### src/rtl/bsg_seq_datapath.sv
// LFSR sequence generator driven by the control core's 2-bit state code.
// Emitted words leave through a small valid/ready circular FIFO.
module bsg_seq_datapath #(
   parameter int               WIDTH = 8,
   parameter logic [WIDTH-1:0] TAPS  = 8'hB8,
   parameter int               DEPTH = 4
) (
   input  logic                       clk,
   input  logic                       reset,
   input  logic [1:0]                 ctrl,
   input  logic [WIDTH-1:0]           seed,
   input  logic                       out_ready,
   output logic [WIDTH-1:0]           out_data,
   output logic                       out_valid,
   output logic [$clog2(DEPTH+1)-1:0] fifo_level,
   output logic [7:0]                 step_count,
   output logic                       overflow
);

   localparam int AW = $clog2(DEPTH);
   localparam int LW = $clog2(DEPTH+1);

   localparam logic [1:0] CTRL_IDLE = 2'b00;
   localparam logic [1:0] CTRL_LOAD = 2'b01;
   localparam logic [1:0] CTRL_RUN  = 2'b10;
   localparam logic [1:0] CTRL_EMIT = 2'b11;

   function automatic logic [7:0] sat_inc(input logic [7:0] v);
      return (v == 8'hFF) ? v : v + 8'd1;
   endfunction

   function automatic logic [WIDTH-1:0] lfsr_next(input logic [WIDTH-1:0] v);
      return {v[WIDTH-2:0], ^(v & TAPS)};
   endfunction

   logic [WIDTH-1:0] lfsr;
   logic [1:0]       prev_ctrl;
   logic [WIDTH-1:0] mem [DEPTH];
   logic [AW-1:0]    wr_ptr;
   logic [AW-1:0]    rd_ptr;
   logic [LW-1:0]    level;

   logic emit_entry;
   logic pop;
   logic full;
   logic push;
   logic drop;

   // A held EMIT only pushes on its first cycle.
   assign emit_entry = (ctrl == CTRL_EMIT) && (prev_ctrl != CTRL_EMIT);
   assign full       = (level == LW'(DEPTH));
   assign pop        = out_valid && out_ready;
   assign push       = emit_entry && (!full || pop);
   assign drop       = emit_entry && full && !pop;

   assign out_valid  = (level != '0);
   assign out_data   = out_valid ? mem[rd_ptr] : '0;
   assign fifo_level = level;

   always_ff @(posedge clk or posedge reset) begin
      if (reset) begin
         lfsr       <= WIDTH'(1);
         step_count <= 8'd0;
         overflow   <= 1'b0;
         prev_ctrl  <= CTRL_IDLE;
      end else begin
         prev_ctrl <= ctrl;
         case (ctrl)
            CTRL_LOAD: begin
               lfsr       <= (seed == '0) ? WIDTH'(1) : seed;
               step_count <= 8'd0;
               overflow   <= 1'b0;
            end
            CTRL_RUN: begin
               lfsr       <= lfsr_next(lfsr);
               step_count <= sat_inc(step_count);
            end
            default: begin
               if (drop) overflow <= 1'b1;
            end
         endcase
      end
   end

   always_ff @(posedge clk or posedge reset) begin
      if (reset) begin
         wr_ptr <= '0;
         rd_ptr <= '0;
         level  <= '0;
      end else begin
         if (push) wr_ptr <= wr_ptr + AW'(1);
         if (pop)  rd_ptr <= rd_ptr + AW'(1);
         case ({push, pop})
            2'b10:   level <= level + LW'(1);
            2'b01:   level <= level - LW'(1);
            default: level <= level;
         endcase
      end
   end

   // Storage needs no reset: out_data is masked whenever the FIFO is empty.
   always_ff @(posedge clk) begin
      if (push) mem[wr_ptr] <= lfsr;
   end

endmodule

### config.mk
export PLATFORM = ihp-sg13g2
export DESIGN_NAME = bsg_seq_datapath
export DESIGN_NICKNAME = d
export VERILOG_FILES = /design/src/rtl/bsg_seq_datapath.sv
export SDC_FILE = /design/constraint.sdc
export NUM_CORES = 1
export LEC_CHECK = 0
export BUFFER_PORTS_ARGS = -buffer_cell sg13g2_buf_4
export CAP_MARGIN = 10
export CORE_UTILIZATION = 40
export CTS_CLUSTER_SIZE = 5
export DETAILED_ROUTE_END_ITERATION = 12
export HOLD_SLACK_MARGIN = 0.02
export SYNTH_ARGS = -nofsm -noshare
export SYNTH_HDL_FRONTEND = slang
export SYNTH_SLANG_ARGS = --single-unit
### constraint.sdc
create_clock -name clk -period 1.8 [get_ports clk]
set_input_delay 0.18 -clock clk [delete_from_list [all_inputs] [get_ports clk]]
set_output_delay 0.18 -clock clk [all_outputs]
set_load 0.01 [all_outputs]
Yosys cells after proc, flatten, opt, wreduce, memory -nomap -nowiden
Memories as Yosys holds them, arrays and structs flattened.
Cells that the tools add are included.
{ "word_totals": {"register_bits": 26, "ram_bits": 32, "latch_bits": 0, "input_bits": 13, "elab_cells": 49, "memories": 1, "output_inout_bits": 21, "mem_bits_ro": 0} }
{ "memory_table": {"columns": ["memory", "words", "width", "read_ports", "rd_ports_with_merged_regs", "wr", "line_no", "text"], "rows": [
  ["mem", 4, 8, 1, 0, 1, "38", "logic [WIDTH-1:0] mem [DEPTH];"]
]} }
{ "classes": {"n_reduce_logical": 16, "shifts": 0, "muxes": 10, "n_lt_le_gt_ge": 0, "mul": 0, "div": 0, "add_sub_neg": 5, "eq_ne": 9, "n_bitwise": 1} }
{ "op_table": {"columns": ["cell", "n"], "rows": [
  ["$pmux 8 s2", 2],
  ["$mux 8", 3],
  ["$add 8x1->8 const B", 1],
  ["$eq 8x8->1 const B", 1],
  ["$logic_not 8->1", 1],
  ["$reduce_xor 8->1", 1],
  ["$eq 2x2->1 const B", 3],
  ["$pmux 3 s2", 1],
  ["$reduce_bool 2->1", 3],
  ["$logic_and 1x1->1", 5],
  ["$add 2x1->2 const B", 2],
  ["$eq 2x1->1 const B", 2],
  ["$ne 2x2->1 const B", 2],
  ["$reduce_and 2->1", 2],
  ["$add 3x1->3 const B", 1],
  ["$eq 3x3->1 const B", 1],
  ["$mux 1", 3],
  ["$reduce_bool 3->1", 1],
  ["$sub 3x1->3 const B", 1],
  ["$logic_not 1->1", 2],
  ["$pmux 1 s2", 1],
  ["$logic_or 1x1->1", 1],
  ["$not 1->1", 1]
]} }

Logic depth before layout (Yosys ltp)
Gate-level depths: netlist of run 1.
{ "depth": {"depth_word": 6, "depth_mapped": 7, "mapped_depth_nobuf": 4} }

Worst setup path after synthesis of run 1
No wires, ideal clock.
{ "synth_timing": {"kind": "register to register", "start": "reg level[1], in the netlist fifo_level[1]", "end": "mem mem[1][0]", "setup_time_ns": 0.118, "t_arrival_ns": 0.911, "period_less_slack_ns": 1.029, "required_time_ns": 1.682, "path_buffers": 2, "slack_ns": 0.771, "path_stages_with_launch": 7, "path_cell_list": "dfrbpq_1 > nor2_1 > a221oi_1 > buf_2 > nand3b_1 > buf_4 > mux2_1"} }
{ "synth_via": {"elab_chain_cells": 6, "word_cells_on_any_way": 8, "cone_classes": "eq/ne: 1; mux: 2; reduce/logical: 5"} }
{ "synth_rtl": {"columns": ["item", "line_no", "text"], "rows": [
  ["start: declaration", "41", "logic [LW-1:0] level;"],
  ["start signal: assignment", "94", "2'b10: level <= level + LW'(1);"],
  ["start signal: assignment", "95", "2'b01: level <= level - LW'(1);"],
  ["start signal: assignment", "96", "default: level <= level;"],
  ["$eq 3x3->1 / $reduce_bool 3->1 (equally long branches)", "51, 56", null],
  ["$logic_not 1->1 / $logic_and 1x1->1 (equally long branches)", "53, 52", null],
  ["$logic_or 1x1->1 *", "53", "assign push = emit_entry && (!full || pop);"],
  ["$logic_and 1x1->1 *", "53", null],
  ["$mux 1 *", "103", "if (push) mem[wr_ptr] <= lfsr;"],
  ["$mux 1 (implied by the code) *", "103", null],
  ["end: declaration", "38", null]
]} }
Every way passes the cells marked *; elsewhere a longest branch is shown, timed or not.

Worst setup path after layout of run 1
{ "layout_timing": {"start": "reg rd_ptr[0]", "end": "out out_data[3]"} }
{ "layout_via": {"elab_chain_cells": 2} }
{ "layout_rtl": {"columns": ["item", "line_no", "text"], "rows": [
  ["start: declaration", "40", "logic [AW-1:0] rd_ptr;"],
  ["start signal: assignment", "92", "if (pop) rd_ptr <= rd_ptr + AW'(1);"],
  ["$mem_v2 4x8", null, null],
  ["$mux 8", "57", "assign out_data = out_valid ? mem[rd_ptr] : '0;"],
  ["end: declaration", "13", "output logic [WIDTH-1:0] out_data,"]
]} }
Every way passes these cells.

==> results of run 1 <==
synth_stat cells (2+ instances only):
cell,count,area share [%]
a21o_1,2,0.50
nor3_1,6,1.1
xor2_1,2,0.57
buf_1,5,0.72
and4_1,2,0.57
o21ai_1,12,2.2
and2_1,15,2.7
nand3b_1,3,0.75
nand2b_1,3,0.54
buf_4,3,0.86
a22oi_1,7,1.5
nor2b_1,6,1.1
a21oi_1,8,1.4
xnor2_1,5,1.4
nand2_1,9,1.3
mux4_1,8,6.0
nand2_2,2,0.43
mux2_1,32,11
a221oi_1,8,2.3
dfrbpq_1,58,56
inv_1,13,1.4
nand3_1,9,1.6
nor2_1,8,1.1
buf_2,2,0.36
final timing paths:
kind | startpoint | to | slack (ns) | cells after the start
max | rd_ptr[0]$_DFFE_PP0P_ | out_data[3] | 0.27 | 4
min | seed[1] | lfsr[1]$_DFFE_PP0P_ | 0.06 | 3
max reg2reg | fifo_level[0]$_DFFE_PP0P_ | mem[1][4]$_DFFE_PP_ | 0.41 | 5
min reg2reg | rd_ptr[1]$_DFFE_PP0P_ | rd_ptr[1]$_DFFE_PP0P_ | 0.28 | 1
max in group asynchronous | reset | step_count[3]$_DFFE_PP0P_ | 1.31 | 3
min in group asynchronous | reset | step_count[4]$_DFFE_PP0P_ | 0.20 | 2
critical path, delay by kind of cell (launching register included):
kind | cells | cell delay (ns)
flip-flops | 1 | 0.42
buffers and inverters | 2 | 0.27
AND/OR/NAND/NOR | 1 | 0.08
multiplexers | 1 | 0.25
metrics by stage:
stage | util [%] | setup slack (ns) | hold WS, ns | instance area [sq um]
final | 50.50 | 0.2726 | 0.05843 | 6191
after global routing | 50.50 | 0.1618 | 0.02798 | 6191
after CTS | 50.50 | 0.2531 | 0.04776 | 6191
after detailed placement | 46.77 | 0.4150 | 0.2727 | 5734
after global placement | 46.77 | 0.4650 | 0.2711 | 5734
after floorplan | - | 0.7713 | 0.2122 | 5274
kinds of logic after synthesis:
logic type      share of synthesized area [%]
simple gates                            12.33
flops                                   56.27
mux                                     17.54
compound gates                          7.900
buf+inv                                 3.809
xor+xnor                                2.012
other cells                            0.1437
layout by cell type, fill, tap and decap left out:
cell / netlist / routed
nand3_1: 9 / 9
or3_1: 1 / 1
nand2_2: 2 / 2
xor2_1: 2 / 2
a22oi_1: 7 / 7
nand2_1: 9 / 9
a21o_1: 2 / 2
or2_1: 1 / 1
nor4_1: 1 / 1
a21oi_1: 8 / 8
nor2_1: 8 / 8
mux2_1: 32 / 32
buf_1: 5 / 14
nand2b_1: 3 / 3
buf_4: 3 / 34
and3_1: 1 / 1
mux4_1: 8 / 8
inv_1: 13 / 19
a221oi_1: 8 / 8
xnor2_1: 5 / 5
nand3b_1: 3 / 3
dfrbpq_1: 58 / 58
nor3_1: 6 / 6
tiehi: 1 / 32
o21ai_1: 12 / 12
and4_1: 2 / 2
dlygate4sd3_1: 0 / 2
and2_1: 15 / 15
nand4_1: 1 / 1
buf_8: 1 / 16
nor2b_1: 6 / 6
power by group:
part | internal [W] | switching, W
Combinational | 0.000679 | 0.000335
Sequential | 0.00235 | 0.000228
Clock | 0.000677 | 0.000368
Total | 0.00371 | 0.000931
cell type report:
type                    count  area [sq um]
clock inverters             6         32.66
repair buffers             49         613.3
fillers                   691          6069
flip-flops and latches     58          2841
inverters                  13         70.76
tie cells                  32         232.2
clock buffers              17         391.9
multi-input cells         152          2009
flip-flops by register name, summed over array words and instances (netlist names):
name        flops
prev_ctrl       2
fifo_level      3
mem            32
overflow        1
wr_ptr          2
rd_ptr          2
lfsr            8
step_count      8
layer usage:
metal,vias up,share of wire (%),track usage (%)
Metal1,1042,-,-
Metal4,0,0.56,0
Metal2,872,55,13.97
Metal3,19,45,8.862
Metal5,-,0,0
repair_timing:
| action | 4_1_cts | 5_1_grt |
|---|---|---|
| setup endpoints to repair | 0 | 0 |
| hold endpoints to repair | 2 | 0 |
| hold buffers | 2 | 0 |
==> flow_summary.json, run 1 <==
{
  "violations": "fanout limit",
  "synth-main-ff-cell": "dfrbpq_1",
  "hp-class": "in -> reg",
  "max_stage_delay_ns": 0.42,
  "ioPinCount": 34,
  "critPathLaunchType": "register",
  "cts.sinks": 58,
  "initial_core_util_pct": 41.19,
  "drive_gt1_share_pct": 15.90,
  "grt_pass1_wl_microns": 13120,
  "cp_max_fo": 8,
  "drv_slew": 0,
  "fmax_ghz": 0.6547,
  "cts_setup_buffers": 0,
  "synth_area_sq_um": 5049,
  "synth_area_per_cell_sq_um": 21.49,
  "grt_usage_pct": 5.560,
  "cp-end-kind": "output pin",
  "placedCellCount": 302,
  "ys_ff_latch": 58,
  "wl_microns": 8180,
  "synth_cell_type_count": 31,
  "skew_ns": 0.003309,
  "leakage_nw": 417.5,
  "num_rows": 29,
  "nNetsFinal": 336,
  "clk_pin_slew_ns": 0.03,
  "root_buffer": "buf_4",
  "first_global_vias": 2045,
  "metal4RoutedLength_microns": 46,
  "synth.yosys.warnings": 1,
  "syn_to_final_growth_pct": 22.60,
  "n_tap_cell": 0,
  "dr_wl_metal3_microns": 3665,
  "cpMaxStageDelayCell": "dfrbpq_1",
  "route.detailed.drc": 0,
  "fin_tns_setup_ns": 0,
  "drt-metal2-wl_microns": 4468,
  "die_h_microns": 147.4,
  "maxSlewHeadroom_pct": 83.74,
  "required_ns": 1.62,
  "tritoncts": "built",
  "setup_viol": 0,
  "rsz0062_at_grt": "no",
  "synth-seq-area-share_pct": 56.27,
  "die_x_microns": 147.4,
  "grt_overflow": 0,
  "wl_per_cell_microns": 25.02,
  "antenna_found_initial": 0,
  "cts_max_path_buffers": 2,
  "clk_latency_ns": 0.33,
  "fin_crit_sh_pct": 84.86,
  "power.density_nw_per_um2": 749.0,
  "status": "finished with violations",
  "finalHoldViolations": 0,
  "gp_congestion": 0.4885,
  "cts_buffers": 17,
  "fin_crit_ns": 1.527,
  "path_cells": "buf_1, mux4_1, and2_1, buf_4",
  "die_area_sq_um": 21710,
  "cap_violations": 0,
  "port_buffers": 33,
  "grt_max_degree": 17,
  "postCtsResizedCells": 0,
  "arrival_ns": 1.35,
  "h-tree-depth": 4,
  "netlist_instances": 235,
  "drt-pass1-iter-count": 4,
  "drv_fanout": 1,
  "fin_cells": 327,
  "worst_pin_slew_ns": 0.4076,
  "first_iter_violations": 124,
  "antenna_cells": 0,
  "ir_drop_v": 0.005279,
  "routed-via-count": 1933,
  "total_power_w": 0.004637,
  "ant_nets": 0,
  "coreArea_sq_um": 12260,
  "viasPerCell": 5.911,
  "crit_type": "reg -> out",
  "dp_hpwl_microns": 6069
}
No activity file was read; power rests on OpenSTA's default activity.
==> inputs of run 2 (changes only) <==
Settings changed: ABC_AREA from default to 1.
Clock period 1.8 ns to 1.6 ns, I/O delays scaled along.
==> run 2 against run 1 <==
Flip-flop and latch count stayed put. The run still ends with fanout limit unresolved. Clock power is 14% higher. Global-route usage grew 0.69 points. Sequential share of layout area down 0.66 points. Sequential power is 10% higher. Synthesized cell count up 34%. Design area increased by 1.5%. Highest routed layer unchanged. Critical path depth rose by 3. Core utilization increased by 0.52 points.
==> flow_summary.json, run 2 <==
{
  "root_buffer": "buf_4",
  "hp-class": "in -> reg",
  "syn_to_final_growth_pct": 23.03,
  "synth_area_per_cell_sq_um": 16.16,
  "cp-end-kind": "output pin",
  "grt_max_degree": 17,
  "hold-worst-slack_ns": 0.04739,
  "power.density_nw_per_um2": 858.3,
  "setup_viol": 0,
  "hold_depth": 3,
  "cpMaxStageDelayCell": "dfrbpq_1",
  "n_tap_cell": 0,
  "fmax_ghz": 0.6871,
  "die_x_microns": 148.0,
  "tritoncts": "built",
  "synth-main-ff-cell": "dfrbpq_1",
  "dr_wl_metal3_microns": 4028,
  "placedCellCount": 391,
  "required_ns": 1.44,
  "yosysMostFrequentCell": "dfrbpq_1",
  "dr.max_layer_used": "Metal4",
  "first_iter_violations": 117,
  "ff2ff_path_depth": 7,
  "drive_gt1_share_pct": 15.63,
  "finalHoldViolations": 0,
  "rsz0062_at_grt": "no",
  "status": "finished with violations",
  "routed-via-count": 2364,
  "r2r_slack_ns": 0.39,
  "viasPerCell": 5.683,
  "hold_path_startpoint": "out_ready",
  "grt_pass1_wl_microns": 15000,
  "max_stage_delay_ns": 0.21,
  "maxSlewHeadroom_pct": 90.10,
  "ys_ff_latch": 58,
  "fin_cells": 416,
  "dp_hpwl_microns": 7019,
  "fin_tns_setup_ns": 0,
  "post-place-ws_ns": 0.4086,
  "clk_latency_ns": 0.33,
  "netlist_top_cells_count": "dfrbpq_1, nand2_1, o21ai_1",
  "wl_per_cell_microns": 22.24,
  "cap_violations": 0,
  "worstReg2RegStart": "fifo_level[0]$_DFFE_PP0P_",
  "antenna_cells": 0,
  "grt_usage_pct": 6.252,
  "postCtsResizedCells": 0,
  "clk_pin_slew_ns": 0.03,
  "route.detailed.drc": 0,
  "final_cell_mix": "dfrbpq_1, nand2_1, o21ai_1",
  "synth_top_area_cell": "dfrbpq_1",
  "synth.yosys.warnings": 1,
  "violations": "fanout limit",
  "skew_ns": 0.002977,
  "cts.sinks": 58,
  "ant_nets": 0,
  "fin_crit_sh_pct": 90.96,
  "fin_crit_ns": 1.455,
  "cp_max_fo": 8,
  "h-tree-depth": 4,
  "r2r-end": "mem[0][7]$_DFFE_PP_",
  "port_buffers": 33,
  "final.setup.worst_slack_ns": 0.1446,
  "post-route-util_pct": 51.02,
  "arrival_ns": 1.30,
  "die_area_sq_um": 21900,
  "drt-metal2-wl_microns": 5059,
  "crit_type": "reg -> out",
  "first_global_vias": 2444,
  "critPathLaunchType": "register",
  "cts_max_path_buffers": 2,
  "cts_buffers": 17,
  "antenna_found_initial": 0,
  "synth-seq-area-share_pct": 55.65,
  "coreArea_sq_um": 12310,
  "gp_congestion": 0.4713,
  "drv_slew": 0,
  "path_cells": "inv_1, buf_1, buf_1, a21oi_1, o21ai_1, a21oi_1, buf_4",
  "synth_area_sq_um": 5106,
  "worst_pin_slew_ns": 0.2482,
  "initial_core_util_pct": 41.47,
  "yosys-top-cells-area": "dfrbpq_1, o21ai_1, nand2_1",
  "nNetsFinal": 425,
  "ioPinCount": 34,
  "yosys.area.top_type_share_pct": 55.65,
  "hold_end": "rd_ptr[0]$_DFFE_PP0P_",
  "final_common_cell": "dfrbpq_1",
  "regMostFlops": "mem",
  "ir_drop_v": 0.005279,
  "reg_top3": "mem (32), lfsr (8), step_count (8)",
  "leakage_nw": 410.2,
  "num_rows": 29,
  "metal4RoutedLength_microns": 164,
  "grt_overflow": 0,
  "netlist_instances": 316,
  "drt-pass1-iter-count": 5,
  "drv_fanout": 1,
  "wl_microns": 9252,
  "die_h_microns": 148.0,
  "synth_cell_type_count": 27,
  "largest_reg_flops": 32,
  "fillerInstances": 721
}
[run 2: changes by cell type in the layout (fill, tap and decap cells not counted), moves of 8 or more]
cell / delta
o21ai_1: +38
a221oi_1: -8
and2_1: -15
nand2b_1: +18
a21oi_1: +13
mux2_1: -31
inv_1: +24
mux4_1: -8
nand2_1: +43
[run 2: metrics by stage]
step | total power (W) | cell area [sq um]
2_1_floorplan | 0.003658 | 5331
3_3_place_gp | 0.004197 | 5824
3_5_place_dp | 0.004226 | 5824
4_1_cts | 0.005444 | 6281
5_1_grt | 0.005712 | 6281
6_report | 0.005391 | 6281
[run 2: how the worst max path moves through the flow]
stage,from,endpoint,cells after the start
after floorplan,fifo_level[0]$_DFFE_PP0P_,fifo_level[1]$_DFFE_PP0P_,7
after global placement,ctrl[1],mem[2][6]$_DFFE_PP_,8
after detailed placement,ctrl[1],mem[2][6]$_DFFE_PP_,8
after CTS,rd_ptr[0]$_DFFE_PP0P_,out_data[6],6
after global routing,rd_ptr[0]$_DFFE_PP0P_,out_data[1],7
final,rd_ptr[0]$_DFFE_PP0P_,out_data[2],7
[run 2: logic make-up after synthesis]
group / after synthesis / synth area share [%]
compound gates: 80 / 14.64
xor+xnor: 9 / 2.559
buf+inv: 50 / 7.108
flops: 58 / 55.65
mux: 1 / 0.3554
other cells: 1 / 0.1422
simple gates: 117 / 19.55
[run 2: cell type report]
type	count	area, sq um	area share (%)
flip-flops and latches	58	2841	45.23
clock inverters	6	32.66	0.5199
inverters	39	215.9	3.437
clock buffers	17	391.9	6.239
repair buffers	57	673.1	10.72
multi-input cells	207	1894	30.16
tie cells	32	232.2	3.697
[run 2: timing repair]
| item | CTS | global route |
|---|---|---|
| endpoints found under the setup margin | 0 | 0 |
| hold endpoints to repair | 2 | 0 |
| hold buffers | 2 | 0 |
| setup buffers | 0 | 0 |
[run 2: power breakdown]
group	switching (W)	internal (W)	total (W)
registers	0.000191	0.00264	0.00284
clock network	0.000432	0.000763	0.00120
logic	0.000721	0.000639	0.00136
total	0.00134	0.00405	0.00539
[run 2: per-layer routing]
layer   global-route usage, %  up-vias
Metal4                      0        0
Metal3                  9.792       45
Metal1                      -     1248
Metal5                      0        -
Metal2                  15.92     1071
[run 2: critical path: cells and delay by family (launching register included)]
kind | cells | cell delay [ns]
compound gates | 3 | 0.25
buf+inv | 4 | 0.51
flops | 1 | 0.21
==> inputs of run 3 (changes only) <==
Settings changed: ABC_AREA 1 to default.
==> run 3 against run 2 <==
The flow still finishes with violations (fanout limit). Hold slack lost 0.0066 ns. Die area shrank 0.84%. Clock power is essentially flat. Clock skew is essentially flat. Critical path depth shrank 3. Non-clock buffer count shrank 8. Flip-flop and latch count is the same. Register-to-register slack lost 0.22 ns. Via count shrank 17%. Critical path type is now reg -> reg. Critical endpoint is now mem[3][0]$_DFFE_PP_. Largest cell class unchanged.
==> flow_summary.json, run 3 (synthesis gave the netlist of run 1 again) <==
{
  "status": "finished with violations",
  "violations": "fanout limit",
  "n_tap_cell": 0,
  "ant_nets": 0,
  "antenna_cells": 0,
  "drive_gt1_share_pct": 16.21,
  "required_ns": 1.81,
  "grt_usage_pct": 5.569,
  "maxSlewHeadroom_pct": 79.05,
  "die_area_sq_um": 21710,
  "grt_max_degree": 17,
  "ioPinCount": 34,
  "setup_viol": 0,
  "skew_ns": 0.003145,
  "cp_max_fo": 8,
  "route.detailed.drc": 0,
  "hold_buffers": 2,
  "worst_pin_slew_ns": 0.5252,
  "port_buffers": 33,
  "fin_area_sq_um": 6193,
  "rsz0062_at_grt": "no",
  "drt-pass1-iter-count": 4,
  "fin_crit_sh_pct": 89.46,
  "viasPerCell": 6.000,
  "clk_pin_slew_ns": 0.03,
  "power.density_nw_per_um2": 845.0,
  "sw_frac_of_total_pct": 20.29,
  "ir_drop_v": 0.009501,
  "reg_top3": "mem (32), lfsr (8), step_count (8)",
  "gp_congestion": 0.4900,
  "fin_tns_setup_ns": 0,
  "dp_hpwl_microns": 6157,
  "path_cells": "nor2b_1, a221oi_1, nand3_1, mux2_1",
  "leakage_nw": 422.0,
  "post-route-util_pct": 50.51,
  "final_cell_mix": "dfrbpq_1, buf_4, mux2_1, tiehi, inv_1",
  "dpl_cell_area_sq_um": 5735,
  "crit_type": "reg -> reg",
  "worstReg2RegStart": "fifo_level[0]$_DFFE_PP0P_",
  "largest_reg_flops": 32,
  "p_int_w": 0.004171,
  "cts.sinks": 58,
  "fillerInstances": 677,
  "cap_violations": 0,
  "wl_microns": 8314,
  "critPathCapture": "mem[3][0]$_DFFE_PP_",
  "syn_to_final_growth_pct": 22.64,
  "die_x_microns": 147.4,
  "r2r_slack_ns": 0.17,
  "critPathLaunchType": "register",
  "cts_setup_buffers": 0,
  "max_stage_delay_ns": 0.51,
  "final_common_cell": "dfrbpq_1",
  "grt_overflow": 0,
  "cp-startpoint": "fifo_level[0]$_DFFE_PP0P_",
  "cp-end-kind": "register",
  "cpMaxStageDelayCell": "nand3_1",
  "clk_latency_ns": 0.33,
  "coreArea_sq_um": 12260,
  "grt_pass1_wl_microns": 12990,
  "wl_per_cell_microns": 25.43,
  "hp-class": "in -> reg",
  "finalHoldViolations": 0,
  "die_h_microns": 147.4,
  "postCtsResizedCells": 0,
  "fmax_ghz": 0.6987,
  "arrival_ns": 1.64,
  "regMostFlops": "mem",
  "root_buffer": "buf_4",
  "num_rows": 29,
  "cts_max_path_buffers": 2,
  "seqPwrFrac_pct": 54.6,
  "pwr-share-comb_pct": 22.8,
  "first_global_vias": 2043,
  "first_iter_violations": 83,
  "drv_fanout": 1,
  "cts_buffers": 17,
  "ff2ff_path_depth": 4,
  "total_power_w": 0.005233,
  "routed-via-count": 1962,
  "initial_core_util_pct": 41.19,
  "clkPwrFrac_pct": 22.6,
  "drv_slew": 0,
  "nNetsFinal": 336,
  "fin_crit_ns": 1.431,
  "r2r-end": "mem[3][0]$_DFFE_PP_",
  "tritoncts": "built",
  "h-tree-depth": 4,
  "power.net_switching_w": 0.001062,
  "antenna_found_initial": 0
}
run 3: cell count changes in the layout (fill, tap and decap cells not counted), moves of 7 or more:
cell,previous run,this run
mux2_1,1,32
nand2b_1,21,3
a221oi_1,0,8
inv_1,43,19
a21oi_1,21,8
mux4_1,0,8
buf_1,21,13
nand4_1,8,1
nand3_1,16,9
o21ai_1,50,12
nand2_1,52,9
and2_1,0,15
run 3: worst max-delay path, delay by kind of cell (launching register included):
family,cells,cell delay [ns]
flops,1,0.25
simple gates,2,0.60
compound gates,1,0.23
mux,1,0.23
run 3: stage by stage:
stage | instances | worst slack (ns) | hold WS [ns]
finish | 327 | 0.1687 | 0.04074
CTS | 327 | 0.1421 | 0.03189
floorplan | 266 | 0.5713 | 0.1922
global placement | 302 | 0.2105 | 0.2664
detailed placement | 302 | 0.1687 | 0.2676
global route | 327 | 0.03093 | 0.03233
run 3: worst min-delay path by stage:
stage	startpoint	endpoint	cells past startpoint	slack (ns)
2_1_floorplan	ctrl[0]	prev_ctrl[0]$_DFF_PP0_	0	0.19
3_3_place_gp	ctrl[1]	prev_ctrl[1]$_DFF_PP0_	1	0.27
3_5_place_dp	ctrl[1]	prev_ctrl[1]$_DFF_PP0_	1	0.27
4_1_cts	seed[4]	lfsr[4]$_DFFE_PP0P_	3	0.03
5_1_grt	seed[2]	lfsr[2]$_DFFE_PP0P_	3	0.03
6_report	seed[4]	lfsr[4]$_DFFE_PP0P_	3	0.04
run 3: per-layer routing:
metal   global-route usage, %  wire length [microns]  vias up
Metal1                      -                      -     1044
Metal2                  14.10                   4408      889
Metal3                  8.797                   3763       29
Metal4                      0                    142        0
Metal5                      0                      0        -
run 3: layout make-up:
cell class	count	area (sq um)	area share (%)
Clock inverter	6	32.66	0.5274
Timing Repair Buffer	49	615.1	9.933
Multi-Input combinational cell	152	2009	32.43
Inverter	13	70.76	1.143
Sequential cell	58	2841	45.88
Clock buffer	17	391.9	6.329
Tie cell	32	232.2	3.750
run 3: power by group through the flow:
stage	Combinational (W)	Sequential [W]	Clock, W
6_report	0.00119	0.00286	0.00118
5_1_grt	0.00130	0.00290	0.00127
4_1_cts	0.00122	0.00287	0.00121
3_5_place_dp	0.00121	0.00288	0
3_3_place_gp	0.00119	0.00288	0
2_1_floorplan	0.000842	0.00281	0
